===== config.mk =====
export PLATFORM = ihp-sg13g2
export DESIGN_NAME = tnoc_packet_packer
export DESIGN_NICKNAME = d
export VERILOG_FILES = /design/src/rtl/tnoc_packet_packer.sv
export SDC_FILE = /design/constraint.sdc
export NUM_CORES = 1
export LEC_CHECK = 0
export ABC_AREA = 1
export BUFFER_PORTS_ARGS = -buffer_cell sg13g2_buf_2
export CELL_PAD_IN_SITES_DETAIL_PLACEMENT = 0
export CELL_PAD_IN_SITES_GLOBAL_PLACEMENT = 2
export CORE_MARGIN = 25
export CORE_UTILIZATION = 38
export CTS_CLUSTER_DIAMETER = 50
export DETAILED_ROUTE_END_ITERATION = 10
export PLACE_DENSITY_LB_ADDON = 0.1
export SLEW_MARGIN = 25
export SYNTH_ARGS = -nofsm -noshare
export SYNTH_HDL_FRONTEND = slang
export SYNTH_SLANG_ARGS = --single-unit

===== constraint.sdc =====
create_clock -name i_clk -period 1.9 [get_ports i_clk]
set_input_delay 0.19 -clock i_clk [delete_from_list [all_inputs] [get_ports i_clk]]
set_output_delay 0.19 -clock i_clk [all_outputs]
set_load 0.02 [all_outputs]

===== src/rtl/tnoc_packet_packer.sv =====
// tnoc_packet_packer
//   Serializes one packet (a header beat plus zero or more payload beats) into
//   a tnoc flit stream {data, tail, head, flit_type}. The header is cut into
//   HEADER_FLITS chunks of FLIT_DATA_WIDTH bits, LSB chunk first, with the last
//   chunk zero-padded. Each payload beat becomes one zero-extended flit. The
//   flit output is registered and uses valid/ready backpressure.
//
// Ports
//   i_clk, i_rst_n          clock, asynchronous active-low reset
//   i_header_valid/o_header_ready, i_header, i_header_no_payload
//                           header beat handshake; no_payload sampled with it
//   i_payload_valid/o_payload_ready, i_payload, i_payload_last
//                           payload beat handshake; last closes the packet
//   o_flit_valid/i_flit_ready, o_flit
//                           flit stream toward the router input port
//   o_packet_count          (TNOC_PACKET_PACKER_STATS_EN only) wrapping count
//                           of tail flits taken downstream
//
// Build option
//   TNOC_PACKET_PACKER_STATS_EN : adds o_packet_count.

module tnoc_packet_packer #(
    parameter int unsigned HEADER_WIDTH    = 100,
    parameter int unsigned PAYLOAD_WIDTH   = 36,
    parameter int unsigned FLIT_DATA_WIDTH = 64
) (
    input  logic                       i_clk,
    input  logic                       i_rst_n,
    input  logic                       i_header_valid,
    output logic                       o_header_ready,
    input  logic [HEADER_WIDTH-1:0]    i_header,
    input  logic                       i_header_no_payload,
    input  logic                       i_payload_valid,
    output logic                       o_payload_ready,
    input  logic [PAYLOAD_WIDTH-1:0]   i_payload,
    input  logic                       i_payload_last,
    output logic                       o_flit_valid,
    input  logic                       i_flit_ready,
    output logic [FLIT_DATA_WIDTH+2:0] o_flit
`ifdef TNOC_PACKET_PACKER_STATS_EN
    ,
    output logic [15:0]                o_packet_count
`endif
);

    localparam int unsigned HEADER_FLITS = (HEADER_WIDTH + FLIT_DATA_WIDTH - 1) / FLIT_DATA_WIDTH;
    localparam int unsigned FLIT_W       = FLIT_DATA_WIDTH + 3;
    localparam int unsigned HDR_PAD_W    = HEADER_FLITS * FLIT_DATA_WIDTH;
    localparam int unsigned CNT_W        = (HEADER_FLITS > 1) ? $clog2(HEADER_FLITS) : 1;

    localparam logic FT_HEADER  = 1'b0;
    localparam logic FT_PAYLOAD = 1'b1;

    typedef enum logic [1:0] {
        ST_IDLE    = 2'd0,
        ST_HEADER  = 2'd1,
        ST_PAYLOAD = 2'd2
    } state_e;

    // Flit layout: {data, tail, head, flit_type}
    function automatic logic [FLIT_W-1:0] pack_flit(
        input logic [FLIT_DATA_WIDTH-1:0] data,
        input logic                       tail,
        input logic                       head,
        input logic                       ftype
    );
        return {data, tail, head, ftype};
    endfunction

    state_e                    state_q, state_d;
    logic                      flit_valid_q, flit_valid_d;
    logic [FLIT_W-1:0]         flit_q, flit_d;
    logic [HEADER_WIDTH-1:0]   header_q, header_d;
    logic                      no_payload_q, no_payload_d;
    logic [CNT_W-1:0]          cnt_q, cnt_d;
    logic                      ready_en_q, ready_en_d;

    logic                      out_free;
    logic                      hdr_fire;
    logic                      pay_fire;
    logic [HDR_PAD_W-1:0]      hdr_pad;
    logic [FLIT_DATA_WIDTH-1:0] hdr_chunks [HEADER_FLITS];
    logic [FLIT_DATA_WIDTH-1:0] hdr_chunk;
    logic [FLIT_DATA_WIDTH-1:0] in_chunk0;

    // Stored header split into zero-padded flit-sized chunks
    assign hdr_pad   = HDR_PAD_W'(header_q);
    assign in_chunk0 = FLIT_DATA_WIDTH'(i_header);

    for (genvar g = 0; g < HEADER_FLITS; g++) begin : g_chunk
        assign hdr_chunks[g] = hdr_pad[g*FLIT_DATA_WIDTH +: FLIT_DATA_WIDTH];
    end

    // Output slot can take a new flit when empty or being drained this cycle
    assign out_free = !flit_valid_q || i_flit_ready;

    // ready_en_q keeps both readies low while reset is asserted
    assign o_header_ready  = ready_en_q && (state_q == ST_IDLE)    && out_free;
    assign o_payload_ready = ready_en_q && (state_q == ST_PAYLOAD) && out_free;

    assign hdr_fire = i_header_valid  && o_header_ready;
    assign pay_fire = i_payload_valid && o_payload_ready;

    assign o_flit_valid = flit_valid_q;
    assign o_flit       = flit_q;

    // Header chunk addressed by the chunk counter
    always_comb begin : chunk_sel
        hdr_chunk = '0;
        for (int unsigned k = 0; k < HEADER_FLITS; k++) begin
            if (cnt_q == CNT_W'(k)) begin
                hdr_chunk = hdr_chunks[k];
            end
        end
    end

    // Next-state and output-register load logic
    always_comb begin : next_state
        state_d      = state_q;
        header_d     = header_q;
        no_payload_d = no_payload_q;
        cnt_d        = cnt_q;
        flit_d       = flit_q;
        ready_en_d   = 1'b1;
        // Drained slot empties unless reloaded below; a stalled slot holds
        flit_valid_d = out_free ? 1'b0 : flit_valid_q;

        unique case (state_q)
            ST_IDLE: begin
                if (hdr_fire) begin
                    flit_valid_d = 1'b1;
                    flit_d       = pack_flit(in_chunk0,
                                             (HEADER_FLITS == 1) && i_header_no_payload,
                                             1'b1, FT_HEADER);
                    header_d     = i_header;
                    no_payload_d = i_header_no_payload;
                    cnt_d        = CNT_W'(1);
                    if (HEADER_FLITS > 1) begin
                        state_d = ST_HEADER;
                    end else if (!i_header_no_payload) begin
                        state_d = ST_PAYLOAD;
                    end else begin
                        state_d = ST_IDLE;
                    end
                end
            end

            ST_HEADER: begin
                if (out_free) begin
                    flit_valid_d = 1'b1;
                    if (cnt_q == CNT_W'(HEADER_FLITS - 1)) begin
                        flit_d  = pack_flit(hdr_chunk, no_payload_q, 1'b0, FT_HEADER);
                        cnt_d   = '0;
                        state_d = no_payload_q ? ST_IDLE : ST_PAYLOAD;
                    end else begin
                        flit_d  = pack_flit(hdr_chunk, 1'b0, 1'b0, FT_HEADER);
                        cnt_d   = cnt_q + CNT_W'(1);
                    end
                end
            end

            ST_PAYLOAD: begin
                if (pay_fire) begin
                    flit_valid_d = 1'b1;
                    flit_d       = pack_flit(FLIT_DATA_WIDTH'(i_payload), i_payload_last,
                                             1'b0, FT_PAYLOAD);
                    if (i_payload_last) begin
                        state_d = ST_IDLE;
                    end
                end
            end

            default: begin
                state_d = ST_IDLE;
            end
        endcase
    end

    // State and output registers
    always_ff @(posedge i_clk or negedge i_rst_n) begin : regs
        if (!i_rst_n) begin
            state_q      <= ST_IDLE;
            flit_valid_q <= 1'b0;
            flit_q       <= '0;
            header_q     <= '0;
            no_payload_q <= 1'b0;
            cnt_q        <= '0;
            ready_en_q   <= 1'b0;
        end else begin
            state_q      <= state_d;
            flit_valid_q <= flit_valid_d;
            flit_q       <= flit_d;
            header_q     <= header_d;
            no_payload_q <= no_payload_d;
            cnt_q        <= cnt_d;
            ready_en_q   <= ready_en_d;
        end
    end

`ifdef TNOC_PACKET_PACKER_STATS_EN
    logic [15:0] packet_count_q, packet_count_d;

    // Count tail flits accepted downstream; wraps naturally at 16 bits
    always_comb begin : stats_next
        packet_count_d = packet_count_q;
        if (flit_valid_q && i_flit_ready && flit_q[2]) begin
            packet_count_d = packet_count_q + 16'd1;
        end
    end

    always_ff @(posedge i_clk or negedge i_rst_n) begin : stats_reg
        if (!i_rst_n) begin
            packet_count_q <= '0;
        end else begin
            packet_count_q <= packet_count_d;
        end
    end

    assign o_packet_count = packet_count_q;
`endif

endmodule

===== ihp-sg13g2_excerpts/config.mk =====
# Some lines of ihp-sg13g2/config.mk
# A value set with ?= is a default, which the design's own settings replace.
export DONT_USE_CELLS += \
sg13g2_lgcp_1 \
sg13g2_sighold \
sg13g2_slgcp_1 \
sg13g2_dfrbp_2
export CORE_MARGIN ?= 17.5
export PLACE_DENSITY ?= 0.65
export MIN_ROUTING_LAYER    ?= Metal2
export MAX_ROUTING_LAYER    ?= Metal5

===== ihp-sg13g2_excerpts/tech.lef =====
# Some lines of ihp-sg13g2/lef/sg13g2_tech.lef
LAYER Metal2
  TYPE ROUTING ;
  DIRECTION VERTICAL ;
  PITCH 0.48 ;
  WIDTH 0.20 ;
END Metal2
LAYER Metal3
  TYPE ROUTING ;
  DIRECTION HORIZONTAL ;
  PITCH 0.42 ;
  WIDTH 0.20 ;
END Metal3
LAYER Metal4
  TYPE ROUTING ;
  DIRECTION VERTICAL ;
  PITCH 0.48 ;
  WIDTH 0.20 ;
END Metal4
LAYER Metal5
  TYPE ROUTING ;
  DIRECTION HORIZONTAL ;
  PITCH 0.42 ;
  WIDTH 0.20 ;
END Metal5
# Some lines of ihp-sg13g2/lef/sg13g2_stdcell.lef
SITE CoreSite
  CLASS CORE ;
  SIZE 0.48 BY 3.78 ;
END CoreSite

===== ihp-sg13g2_excerpts/setRC.tcl =====
# Some lines of ihp-sg13g2/setRC.tcl
# kohm/um and pF/um, for estimates until the routed wires are extracted.
set_layer_rc -layer Metal2 -resistance 2.53519E-03 -capacitance 1.69121E-04
set_layer_rc -layer Metal3 -resistance 1.54329E-03 -capacitance 1.82832E-04
set_layer_rc -layer Metal4 -resistance 6.31424E-04 -capacitance 1.66454E-04
set_layer_rc -layer Metal5 -resistance 6.84051E-04 -capacitance 8.57431E-05
set_wire_rc -signal -resistance 2.07259E-03 -capacitance 1.73072E-04
set_wire_rc -clock -resistance 2.48603E-03 -capacitance 1.44812E-04

===== ihp-sg13g2_excerpts/cells.lib =====
/* Excerpt of the cell library that the flow read, with its values unchanged. Cells: for some kinds
   of gate, the type with the most total area after synthesis of the first run. Some cells of the
   worst setup path after synthesis of the first run are included. Some of that path's arcs have
   their delay table, with only the index points near the path's slews and loads. Where several
   tables fit an arc's edges, the slowest sets its delay; tables that set no delay on this path are
   left out. Other cells, attributes and tables are omitted. */
/* ihp-sg13g2/lib/sg13g2_stdcell_typ_1p20V_25C.lib */
library (sg13g2_stdcell_typ_1p20V_25C) {
  delay_model : table_lookup;
  capacitive_load_unit (1,pf);
  leakage_power_unit : "1pW";
  time_unit : "1ns";
  voltage_unit : "1V";
  nom_temperature : 25;
  nom_voltage : 1.2;
  operating_conditions (sg13g2_stdcell_typ_1p20V_25C) {
    process : 1;
    temperature : 25;
    voltage : 1.2;
  }
  lu_table_template (TIMING_DELAY_7x7ds1) {
    variable_1 : input_net_transition;
    variable_2 : total_output_net_capacitance;
  }
  cell (sg13g2_a21oi_1) {
    area : 9.072;
    cell_leakage_power : 114.477;
    pin (Y) {
      direction : "output";
      function : "!((A1*A2)+B1)";
    }
    pin (A1) {
      direction : "input";
      capacitance : 0.00301392;
      rise_capacitance : 0.00298592;
      fall_capacitance : 0.00304192;
    }
    pin (A2) {
      direction : "input";
      capacitance : 0.00304949;
      rise_capacitance : 0.00309582;
      fall_capacitance : 0.00300316;
    }
    pin (B1) {
      direction : "input";
      capacitance : 0.00287829;
      rise_capacitance : 0.0029488;
      fall_capacitance : 0.00280779;
    }
  }
  cell (sg13g2_a21oi_2) {
    area : 14.5152;
    pin (Y) {
      direction : "output";
      function : "!((A1*A2)+B1)";
      timing () {
        related_pin : "A2";
        timing_sense : negative_unate;
        timing_type : combinational;
        cell_fall (TIMING_DELAY_7x7ds1) {
          index_1 ("0.0186, 0.0966, 0.174");
          index_2 ("0.001, 0.0468");
          values ( \
            "0.0407251, 0.137925", \
            "0.0687005, 0.175312", \
            "0.0866366, 0.20758" \
          );
        }
      }
    }
    pin (A1) {
      direction : "input";
      capacitance : 0.00581304;
      rise_capacitance : 0.00575811;
      fall_capacitance : 0.00586796;
    }
    pin (A2) {
      direction : "input";
      capacitance : 0.00608028;
      rise_capacitance : 0.00617136;
      fall_capacitance : 0.0059892;
    }
    pin (B1) {
      direction : "input";
      capacitance : 0.00564011;
      rise_capacitance : 0.00578165;
      fall_capacitance : 0.00549856;
    }
  }
  cell (sg13g2_and2_1) {
    area : 9.072;
    pin (X) {
      direction : "output";
      function : "(A*B)";
      timing () {
        related_pin : "A";
        timing_sense : positive_unate;
        timing_type : combinational;
        cell_fall (TIMING_DELAY_7x7ds1) {
          index_1 ("0.0186, 0.0966");
          index_2 ("0.001, 0.0234, 0.039");
          values ( \
            "0.0563805, 0.112298, 0.147222", \
            "0.0899375, 0.147249, 0.182314" \
          );
        }
      }
    }
    pin (A) {
      direction : "input";
      capacitance : 0.00254256;
      rise_capacitance : 0.00254437;
      fall_capacitance : 0.00254074;
    }
    pin (B) {
      direction : "input";
      capacitance : 0.00253612;
      rise_capacitance : 0.0025895;
      fall_capacitance : 0.00248274;
    }
  }
  cell (sg13g2_buf_4) {
    area : 14.5152;
    pin (X) {
      direction : "output";
      function : "A";
      timing () {
        related_pin : "A";
        timing_sense : positive_unate;
        timing_type : combinational;
        cell_rise (TIMING_DELAY_7x7ds1) {
          index_1 ("0.0186, 0.0966, 0.174");
          index_2 ("0.001, 0.0936, 0.156");
          values ( \
            "0.0708627, 0.146472, 0.190494", \
            "0.112562, 0.189354, 0.233147", \
            "0.142069, 0.221334, 0.264958" \
          );
        }
      }
    }
    pin (A) {
      direction : "input";
      capacitance : 0.00370215;
      rise_capacitance : 0.0038592;
      fall_capacitance : 0.00354511;
    }
  }
  cell (sg13g2_dfrbpq_1) {
    area : 48.9888;
    cell_leakage_power : 510.516;
    pin (Q) {
      direction : "output";
      function : "IQ";
      timing () {
        related_pin : "CLK";
        timing_sense : non_unate;
        timing_type : rising_edge;
        cell_rise (TIMING_DELAY_7x7ds1) {
          index_1 ("0.0186, 0.0966");
          index_2 ("0.0234, 0.039");
          values ( \
            "0.221556, 0.264872", \
            "0.259702, 0.303134" \
          );
        }
      }
    }
    pin (CLK) {
      direction : "input";
      capacitance : 0.00276968;
      rise_capacitance : 0.00296935;
      fall_capacitance : 0.00253673;
    }
    pin (D) {
      direction : "input";
      capacitance : 0.00141962;
      rise_capacitance : 0.00140953;
      fall_capacitance : 0.00142972;
    }
    pin (RESET_B) {
      direction : "input";
      capacitance : 0.00508666;
      rise_capacitance : 0.00509659;
      fall_capacitance : 0.00507838;
    }
    ff (IQ,IQN) {
      clear : "RESET_B'";
      clocked_on : "CLK";
      next_state : "D";
    }
  }
  cell (sg13g2_mux2_1) {
    area : 18.144;
    cell_leakage_power : 246.339;
    pin (X) {
      direction : "output";
      function : "(!S*A0)+(S*A1)";
      timing () {
        related_pin : "S";
        timing_sense : negative_unate;
        timing_type : combinational;
        when : "(A0 * !A1)";
        cell_fall (TIMING_DELAY_7x7ds1) {
          index_1 ("0.0186, 0.0966, 0.174");
          index_2 ("0.001, 0.0234");
          values ( \
            "0.138607, 0.204684", \
            "0.171992, 0.237997", \
            "0.193266, 0.259153" \
          );
        }
      }
    }
    pin (A0) {
      direction : "input";
      capacitance : 0.00278055;
      rise_capacitance : 0.00282301;
      fall_capacitance : 0.00273808;
    }
    pin (A1) {
      direction : "input";
      capacitance : 0.00288461;
      rise_capacitance : 0.0029269;
      fall_capacitance : 0.00284232;
    }
    pin (S) {
      direction : "input";
      capacitance : 0.00505031;
      rise_capacitance : 0.00509659;
      fall_capacitance : 0.00500403;
    }
  }
  cell (sg13g2_nand2_1) {
    area : 7.2576;
    cell_leakage_power : 81.2456;
    pin (Y) {
      direction : "output";
      function : "!(A*B)";
      timing () {
        related_pin : "A";
        timing_sense : negative_unate;
        timing_type : combinational;
        cell_rise (TIMING_DELAY_7x7ds1) {
          index_1 ("0.0186, 0.0966");
          index_2 ("0.001, 0.0234");
          values ( \
            "0.022718, 0.0868603", \
            "0.0437056, 0.129513" \
          );
        }
      }
    }
    pin (A) {
      direction : "input";
      capacitance : 0.00288593;
      rise_capacitance : 0.00292764;
      fall_capacitance : 0.00284422;
    }
    pin (B) {
      direction : "input";
      capacitance : 0.00297812;
      rise_capacitance : 0.00309603;
      fall_capacitance : 0.0028602;
    }
  }
  cell (sg13g2_nor2_1) {
    area : 7.2576;
    cell_leakage_power : 82.9235;
    pin (Y) {
      direction : "output";
      function : "!(A+B)";
    }
    pin (A) {
      direction : "input";
      capacitance : 0.00304068;
      rise_capacitance : 0.00301218;
      fall_capacitance : 0.00306918;
    }
    pin (B) {
      direction : "input";
      capacitance : 0.00291906;
      rise_capacitance : 0.00299277;
      fall_capacitance : 0.00284534;
    }
  }
}

=== The excerpt's cells in the synthesized netlist of the first run ===
{| class="wikitable"
|+ Cells by type
! cell type !! number !! area of all instances (um^2)
|-
| dfrbpq_1 || 173 || 8475.1
|-
| mux2_1 || 63 || 1143.1
|-
| nor2_1 || 140 || 1016.1
|-
| a21oi_1 || 108 || 979.8
|-
| nand2_1 || 119 || 863.7
|-
| buf_4 || 12 || 174.2
|-
| and2_1 || 2 || 18.1
|-
| a21oi_2 || 1 || 14.5
|-
| types not in the excerpt (14) || 263 || 2366.6
|-
| all cells || 881 || 15051.1
|}

=== Cell delays on the worst setup path before layout of the first run ===
Ideal clock, no wire load.

* Path kind: register to register
* Launch clock arrival: 0.0000 ns

{| class="wikitable"
|+ Arc by arc
! cell type !! arc !! edge in and out !! input transition (ns) !! load capacitance (pF) !! cell delay (ns) !! arrival at the output (ns)
|-
| dfrbpq_1 || CLK->Q || rise->rise || 0.0000 || 0.0293 || 0.2287 || 0.2287
|-
| a21oi_2 || A2->Y || rise->fall || 0.1266 || 0.0110 || 0.1001 || 0.3288
|-
| and2_1 || A->X || fall->fall || 0.0622 || 0.0228 || 0.1304 || 0.4592
|-
| nand2_1 || A->Y || fall->rise || 0.0788 || 0.0039 || 0.0492 || 0.5085
|-
| buf_4 || A->X || rise->rise || 0.0383 || 0.0172 || 0.0946 || 0.6031
|-
| buf_4 || A->X || rise->rise || 0.0352 || 0.0315 || 0.1047 || 0.7078
|-
| buf_4 || A->X || rise->rise || 0.0486 || 0.0510 || 0.1279 || 0.8358
|-
| mux2_1 || S->X || rise->fall || 0.0673 || 0.0014 || 0.1607 || 0.9965
|}

* Data arrival time: 0.9965 ns
* Required time: 1.7783 ns
* Setup slack: 0.7818 ns

==> impl_metrics.json, run 1 <==
{
  "clk_path_buf_depth": 3,
  "hold_class": "primary input to flop",
  "critical_path.startpoint_type": "flop",
  "violations": "max-fanout violations",
  "cap_violations": 0,
  "tightest_slew_ps": 420,
  "synthesis.nets": 1024,
  "rsz0062_at_grt": "no",
  "powerDensity_nw_per_um2": 805,
  "crit_chain": "inv_2, nand2_2, nor2_1, buf_1, buf_1, a22oi_1, nor2b_1, nor2_1",
  "hold_viol_final": 0,
  "cts.htree.levels": 5,
  "synthCells": 881,
  "cts_tree": "done",
  "post-route-period-util_pct": 76.1,
  "routed_wl_mm": 38.2,
  "drcViolationCount": 0,
  "drv_fanout": 1,
  "dp_cells": 1158,
  "finalSetupTns_ps": 0,
  "fillers": 2290,
  "crit_fanout": 8,
  "drv_slew": 0,
  "place.gp.congestion": 0.553,
  "clock.fmax_mhz": 692,
  "grt_max_degree": 17,
  "fin_skew_ps": 6.90,
  "ys_types": 22,
  "wire_per_inst_um": 29.6,
  "path_buf_inv": 3,
  "clockRootBuffer": "buf_8",
  "ctsHoldBuffers": 58,
  "grt_pass1_vias": 7792,
  "n_antenna_cell": 0,
  "fin_cells": 1289,
  "core_um2": 39000,
  "syn_avg_cell_area_um2": 17.1,
  "num_rows": 52,
  "dr.pass1.iters": 4,
  "crit_path_top_delay_cell": "buf_1",
  "crit_arrival_ps": 1690,
  "end_kind": "flop",
  "clk_latency_ps": 370,
  "yosysWarnings": 1,
  "clkTransAtPathRegs_ps": 30,
  "nNetsFinal": 1421,
  "final-seq-area_um2": 8480,
  "grt_first_pass_wirelength_mm": 56.9,
  "grt.overflow.total": 0,
  "numCtsBuffers": 49,
  "ios": 213,
  "critical_path.top_delay_family": "buffers and inverters",
  "antenna_found_initial": 0,
  "cts_setup_buffers": 0,
  "irDropWorstVdd_v": 0.00923,
  "dieArea_um2": 62000,
  "track_usage_pct": 8.13,
  "ant_nets": 0,
  "seq_area_frac_synth_pct": 56.3,
  "synth_seq_cells": 173,
  "die_w_um": 249,
  "slew_headroom_pct": 83.2,
  "power.leakage_uw": 1.32,
  "power_uw": 16100,
  "cp_data_required_time_ps": 2140,
  "setup_viol_count_final": 0,
  "multi_input_area_um2": 5660,
  "initial_core_util_pct": 38.6,
  "port_buffers": 212,
  "dp_hpwl_mm": 30.2,
  "taps": 0,
  "vias_per_cell": 5.50,
  "max_stage_delay_ps": 240,
  "worst-setup-path-type": "flop to flop",
  "drt-initial-drc-count": 234,
  "cts.sinks": 173,
  "status": "finished, violations left",
  "period_needed_ps": 1450,
  "die-height_um": 249,
  "reg2reg_slack_ps": 450,
  "synthesis.area_um2": 15100,
  "ctsResizeCount": 0,
  "syn_to_final_growth_pct": 32.8,
  "drive_above_1_share_pct": 22.2,
  "num_vias": 7086
}
## per-stage QoR
stage                     area, um2  hold slack [ps]  setup WS (ps)  util, %
after floorplan               15100              266            782        -
after global placement        17300              271            438     44.4
after detailed placement      17300              275            416     44.4
after CTS                     19800            0.470            434     50.8
after global routing          20000            0.309            309     51.3
final                         20000             19.3            455     51.3
## tightest hold or removal path, stage by stage
cell and delay [ps]:
buf_2 60, inv_1 40, o21ai_1 60
## power breakdown
| group | internal [uW] | switching [uW] |
|---|---|---|
| sequential | 7380 | 587 |
| clock | 2520 | 1220 |
| combinational | 1920 | 2460 |
| total | 11800 | 4270 |
## Yosys cell counts (all sizes together)
| cell | count | area share (%) |
|---|---|---|
| dfrbpq | 173 | 56 |
| and2 | 2 | 0.12 |
| nand2 | 123 | 6.0 |
| buf | 58 | 4.4 |
| tiehi | 1 | 0.048 |
| nor2b | 86 | 5.2 |
| mux2 | 63 | 7.6 |
| nand4 | 1 | 0.072 |
| nand3 | 27 | 1.6 |
| nor2 | 142 | 6.9 |
| a21oi | 109 | 6.6 |
| a22oi | 31 | 2.2 |
| o21ai | 20 | 1.2 |
| inv | 45 | 1.7 |
## cells in the final DEF, fill, tap and decap left out
master         synthesis  routed
nor2_1               140     140
dfrbpq_1             173     173
a22oi_1               31      31
inv_4                  1       1
a21oi_2                1       1
buf_4                 12       2
nand4_1                1       1
and2_1                 2       2
buf_2                 38     221
buf_1                  3     109
o21ai_1               20      20
nand2_2                4       4
a21oi_1              108     108
mux2_1                63      63
nand3_1               27      27
dlygate4sd3_1          0      69
nor2b_1               86      86
buf_16                 0      16
nand2_1              119     119
inv_1                 41      54
inv_2                  3       3
tiehi                  1       1
nor2_2                 2       2
buf_8                  5      36
## state kept, by name, summed over array words and instances (netlist names)
name / flops
state_q: 2
o_flit_valid: 1
o_flit: 67
ready_en_q: 1
header_q: 100
cnt_q: 1
no_payload_q: 1
## area by class of cell
cell class | instances | area share, %
clock buffer | 49 | 7.52
tie | 1 | 0.0363
timing repair buffer | 404 | 20.1
clock inverter | 13 | 0.354
sequential | 173 | 42.4
multi-input combinational | 604 | 28.3
inverter | 45 | 1.28
## layer usage
layer / global-route usage [%] / routed length, um / vias to the layer above / part of all wire (%)
Metal2: 18.9 / 19600 / 3202 / 51
Metal5: 0 / 4 / - / 0.010
Metal3: 14.1 / 18300 / 55 / 48
Metal1: - / - / 3827 / -
Metal4: 0 / 314 / 2 / 0.82
## kinds of logic (layout without fill, tap and decap cells)
kind of cell,count (synthesis),in the layout,synth area share [%]
buffers and inverters,103,511,6.08
muxes,63,63,7.59
other,1,1,0.0482
DFF,173,173,56.3
AOI/OAI and AO/OA,160,160,10.0
and+or+nand+nor,381,381,19.9
## final timing paths
check	startpoint	to	cells after the start
max	state_q[1]$_DFFE_PN0P_	o_flit[65]$_DFFE_PN0P_	8
min	i_header[24]	header_q[24]$_DFFE_PN0P_	3
max reg2reg	state_q[1]$_DFFE_PN0P_	o_flit[65]$_DFFE_PN0P_	8
min reg2reg	o_flit[47]$_DFFE_PN0P_	o_flit[47]$_DFFE_PN0P_	2
max in group asynchronous	i_rst_n	header_q[27]$_DFFE_PN0P_	4
min in group asynchronous	i_rst_n	header_q[72]$_DFFE_PN0P_	1
Note: power is estimated with default switching activity, not from simulation.
==> inputs of run 2 (changes only) <==
--- a/config.mk
+++ b/config.mk
@@ -10,7 +10,7 @@
 export CELL_PAD_IN_SITES_DETAIL_PLACEMENT = 0
 export CELL_PAD_IN_SITES_GLOBAL_PLACEMENT = 2
 export CORE_MARGIN = 25
-export CORE_UTILIZATION = 38
+export CORE_UTILIZATION = 32
 export CTS_CLUSTER_DIAMETER = 50
 export DETAILED_ROUTE_END_ITERATION = 10
 export PLACE_DENSITY_LB_ADDON = 0.1
==> constraint.sdc (replaced) <==
create_clock -name i_clk -period 1.3 [get_ports i_clk]
set_input_delay 0.13 -clock i_clk [delete_from_list [all_inputs] [get_ports i_clk]]
set_output_delay 0.13 -clock i_clk [all_outputs]
set_load 0.02 [all_outputs]
==> impl_metrics.json, run 2 (synthesis results as in run 1) <==
{
  "status": "finished, violations left",
  "violations": "max-fanout violations",
  "critical_path.startpoint_type": "flop",
  "crit_arrival_ps": 1070,
  "reg2reg_slack_ps": 130,
  "nNetsFinal": 1472,
  "final_cell_mix": "buf_2 (254), dfrbpq_1 (171), nor2_1 (138)",
  "finalSetupTns_ps": 0,
  "power_uw": 24000,
  "slew_headroom_pct": 89.9,
  "num_vias": 7284,
  "cp_data_required_time_ps": 1170,
  "clock.fmax_mhz": 835,
  "largest_reg_flops": 100,
  "antenna_found_initial": 0,
  "die_w_um": 267,
  "numCtsBuffers": 49,
  "cts_tree": "done",
  "crit_fanout": 4,
  "grt_pass1_vias": 8191,
  "end_kind": "output pin",
  "initial_core_util_pct": 32.9,
  "p_clk_share_pct": 23.1,
  "taps": 0,
  "ant_nets": 0,
  "p_seq_share_pct": 48.5,
  "routed_wl_mm": 41.0,
  "num_rows": 56,
  "cts.htree.levels": 5,
  "setup_viol_count_final": 0,
  "drive_above_1_share_pct": 25.7,
  "dieArea_um2": 71200,
  "vias_per_cell": 5.44,
  "swShare_pct": 26.7,
  "drt-initial-drc-count": 260,
  "intPower_uw": 17600,
  "post-route-period-util_pct": 92.2,
  "grt.overflow.total": 0,
  "cap_violations": 0,
  "drv_fanout": 1,
  "top_register": "header_q",
  "drt-metal2-wl_mm": 21.6,
  "grt_first_pass_wirelength_mm": 61.4,
  "metal4WireLength_um": 98,
  "n_antenna_cell": 0,
  "place.gp.congestion": 0.538,
  "track_usage_pct": 7.54,
  "clk_latency_ps": 380,
  "critical_path.top_delay_family": "buffers and inverters",
  "hold_viol_final": 0,
  "wire_per_inst_um": 30.6,
  "power.leakage_uw": 1.70,
  "drv_slew": 0,
  "crit_path_top_delay_cell": "dfrbpq_2",
  "grt_max_degree": 17,
  "dr.pass1.iters": 4,
  "period_needed_ps": 1200,
  "combPwrFrac_pct": 28.4,
  "dp_hpwl_mm": 32.2,
  "clockRootBuffer": "buf_8",
  "hold_class": "primary input to flop",
  "path_buf_inv": 3,
  "tightest_slew_ps": 254,
  "clkTransAtPathRegs_ps": 30,
  "irDropWorstVdd_v": 0.0391,
  "cp_common_cell": "buf_2",
  "fin_skew_ps": 17.3,
  "crit_chain": "inv_2, nor2_2, buf_2, and2_1, buf_2",
  "die-height_um": 267,
  "power.switching_uw": 6410,
  "metal3_length_mm": 19.4,
  "ios": 213,
  "mostFrequentLayoutCell": "buf_2",
  "syn_to_final_growth_pct": 39.0,
  "port_buffers": 212,
  "powerDensity_nw_per_um2": 1150,
  "drcViolationCount": 0,
  "max_stage_delay_ps": 210,
  "clk_path_buf_depth": 3,
  "rsz0062_at_grt": "no",
  "core_um2": 45700,
  "worst-setup-path-type": "flop to output pin",
  "cts.sinks": 173
}
[run 2: cell types whose count changed in the layout (fill, tap and decap cells not counted)]
cell           delta
nor2_1            -2
dfrbpq_2          +2
nand2_1           -1
nand2_2           +1
buf_2            +33
dfrbpq_1          -2
nor2_2            +2
dlygate4sd3_1    +33
buf_8             +5
buf_4            +15
buf_1            -35
[run 2: area by class of cell]
class                      instances  area (um2)
clock buffer                      49        1500
fill                            2782       24800
inverter                          45         256
sequential                       173        8480
multi-input combinational        604        5670
clock inverter                    13        70.8
tie                                1        7.26
timing repair buffer             455        4940
[run 2: layer usage]
layer	track usage [%]	vias to the layer above	part of all wire (%)
Metal5	0	-	0
Metal4	0	0	0.24
Metal3	12.8	23	47
Metal2	17.8	3332	53
Metal1	-	3929	-
[run 2: worst paths after layout]
check                                             from                  endpoint  depth (start not counted)
worst max-delay path            state_q[1]$_DFFE_PN0P_           o_payload_ready                          5
worst min-delay path                   i_payload_valid    state_q[1]$_DFFE_PN0P_                          4
worst max register to register    ready_en_q$_DFF_PN0_  header_q[47]$_DFFE_PN0P_                          8
worst min register to register  o_flit[60]$_DFFE_PN0P_    o_flit[60]$_DFFE_PN0P_                          2
max in group asynchronous                      i_rst_n    o_flit[60]$_DFFE_PN0P_                          3
min in group asynchronous                      i_rst_n  header_q[22]$_DFFE_PN0P_                          2
[run 2: power groups by stage]
stage	sequential [uW]	clock [uW]	combinational [uW]
after floorplan	12000	0	3770
after global placement	11700	0	6710
after detailed placement	11700	0	6720
after CTS	11700	5620	6950
after global routing	11900	5880	7650
final	11600	5550	6830
[run 2: worst register-to-register path, stage by stage, from the launching register on]
cell      delay, ps
dfrbpq_1        190
inv_2            30
a21oi_2          90
and2_1          120
nand2_1          80
buf_4           130
buf_2           120
buf_2           130
mux2_1          150
[run 2: repair_timing]
| item | CTS | global route |
|---|---|---|
| hold endpoints to repair | 102 | 0 |
| hold buffers | 102 | 0 |
| setup endpoints to repair | 2 | 68 |
| setup buffers | 2 | 0 |
| gates resized for setup | 2 | 14 |
| pin swaps | 1 | 0 |
[run 2: through the flow]
stage,cells,area [um2],setup slack [ps],hold WS [ps],utilization (%)
finish,1340,20900,102,45.0,45.8
global route,1340,20900,0.709,45.8,45.8
CTS,1340,20900,35.9,27.4,45.7
detailed placement,1174,17600,26.5,274,38.6
global placement,1174,17600,17.5,270,38.6
floorplan,881,15100,182,227,-
==> inputs of run 3 (changes only) <==
--- a/config.mk
+++ b/config.mk
@@ -11,9 +11,8 @@
 export CELL_PAD_IN_SITES_GLOBAL_PLACEMENT = 2
 export CORE_MARGIN = 25
 export CORE_UTILIZATION = 32
-export CTS_CLUSTER_DIAMETER = 50
 export DETAILED_ROUTE_END_ITERATION = 10
-export PLACE_DENSITY_LB_ADDON = 0.1
+export PLACE_DENSITY_LB_ADDON = 0.12
 export SLEW_MARGIN = 25
 export SYNTH_ARGS = -nofsm -noshare
 export SYNTH_HDL_FRONTEND = slang
==> impl_metrics.json, run 3 (synthesis results as in run 1) <==
{
  "drive_above_1_share_pct": 25.8,
  "grt_first_pass_wirelength_mm": 59.4,
  "mostFrequentLayoutCell": "buf_2",
  "period_needed_ps": 1220,
  "track_usage_pct": 7.34,
  "irDropWorstVdd_v": 0.0159,
  "final_cell_mix": "buf_2 (250), dfrbpq_1 (171), nor2_1 (138)",
  "taps": 0,
  "fillers": 2774,
  "syn_to_final_growth_pct": 39.3,
  "tightest_slew_ps": 235,
  "die-height_um": 267,
  "clk_path_buf_depth": 3,
  "clkTransAtPathRegs_ps": 30,
  "intPower_uw": 17700,
  "antenna_found_initial": 0,
  "power.switching_uw": 6270,
  "num_rows": 56,
  "worstRegToRegCells": 7,
  "cp_data_required_time_ps": 1550,
  "cts.sinks": 173,
  "die_w_um": 267,
  "initial_core_util_pct": 32.9,
  "swShare_pct": 26.2,
  "numCtsBuffers": 49,
  "clk_latency_ps": 370,
  "slew_headroom_pct": 90.6,
  "largest_reg_flops": 100,
  "combPwrFrac_pct": 28.6,
  "power.leakage_uw": 1.70,
  "grt.overflow.total": 0,
  "grt_max_degree": 17,
  "post-route-period-util_pct": 93.7,
  "crit_arrival_ps": 1470,
  "core_um2": 45700,
  "vias_per_cell": 5.32,
  "holdWs_ps": 61.1,
  "place.gp.congestion": 0.528,
  "cts.htree.levels": 5,
  "violations": "max-fanout violations",
  "setup_viol_count_final": 0,
  "drt-initial-drc-count": 329,
  "dr.pass1.iters": 4,
  "worst-setup-path-type": "primary input to flop",
  "powerDensity_nw_per_um2": 1140,
  "p_seq_share_pct": 48.5,
  "dieArea_um2": 71200,
  "fin_util_pct": 45.9,
  "drv_slew": 0,
  "p_clk_share_pct": 22.9,
  "clockRootBuffer": "buf_8",
  "clock.fmax_mhz": 821,
  "critical_path.startpoint_type": "primary input",
  "rsz0062_at_grt": "no",
  "drcViolationCount": 0,
  "fin_skew_ps": 6.63,
  "hold_class": "primary input to flop",
  "dp_hpwl_mm": 31.6,
  "cap_violations": 0,
  "ant_nets": 0,
  "num_vias": 7129,
  "ios": 213,
  "grt_pass1_vias": 8014,
  "n_antenna_cell": 0,
  "crit_fanout": 7,
  "port_buffers": 212,
  "drv_fanout": 1,
  "status": "finished, violations left",
  "nNetsFinal": 1471,
  "routed_wl_mm": 39.9,
  "min_delay_path_depth": 4,
  "top_register": "header_q",
  "cts_tree": "done",
  "wire_per_inst_um": 29.8,
  "end_kind": "flop",
  "hold_viol_final": 0
}
==> run 3: area by class of cell <==
type	instances	area [um2]	area share, %
Timing Repair Buffer	454	4980	23.8
Multi-Input combinational cell	604	5670	27.0
Sequential cell	173	8480	40.4
Clock inverter	13	70.8	0.337
Tie cell	1	7.26	0.0346
Clock buffer	49	1500	7.17
Inverter	45	256	1.22
==> run 3: path summary, 6_finish.rpt <==
path / from / end / slack (ps)
min in group asynchronous: i_rst_n / header_q[3]$_DFFE_PN0P_ / 200
worst max-delay path: i_flit_ready / header_q[67]$_DFFE_PN0P_ / 80
max in group asynchronous: i_rst_n / o_flit[40]$_DFFE_PN0P_ / 760
worst max register to register: o_flit_valid$_DFF_PN0_ / header_q[67]$_DFFE_PN0P_ / 120
worst min-delay path: i_payload_last / state_q[1]$_DFFE_PN0P_ / 60
worst min register to register: o_flit[54]$_DFFE_PN0P_ / o_flit[54]$_DFFE_PN0P_ / 280
==> run 3: through the flow <==
step                      cells  worst slack [ps]  area, um2  TNS (ps)  total power [uW]
final                      1339              81.5      21000         0             24000
after global routing       1339              1.23      21000         0             25400
after CTS                  1337              13.0      20900         0             24200
after detailed placement   1170              15.6      17600         0             18400
after global placement     1169             -12.2      17600     -16.7             18400
after floorplan             881               182      15100         0             15800
==> run 3: power groups by stage <==
stage	sequential (uW)	clock [uW]	combinational, uW
floorplan	12000	0	3770
finish	11600	5480	6860
detailed placement	11700	0	6750
global placement	11700	0	6720
CTS	11600	5570	6960
global route	11800	5810	7710
==> run 3: worst max-delay path, stage by stage <==
cell,delay [ps]
dlygate4sd3_1,380
buf_2,90
inv_2,30
a21oi_2,70
and2_1,100
nand2_1,70
buf_4,120
buf_8,90
buf_1,190
mux2_1,200
==> run 3: layer usage <==
layer   wire (um)  track usage (%)  part of all wire [%]  vias up
Metal2      21100             17.4                    53     3169
Metal3      18500             12.3                    46       26
Metal1          -                -                     -     3934
Metal4        341            0.155                  0.85        0
Metal5          0                0                     0        -
==> run 3: what timing repair did <==
item,4_1_cts,5_1_grt
endpoints found under the setup margin,9,77
hold buffers,103,0
endpoints found under the hold margin,103,0
pin swaps,1,0
resized for setup,2,19
setup buffers,2,2
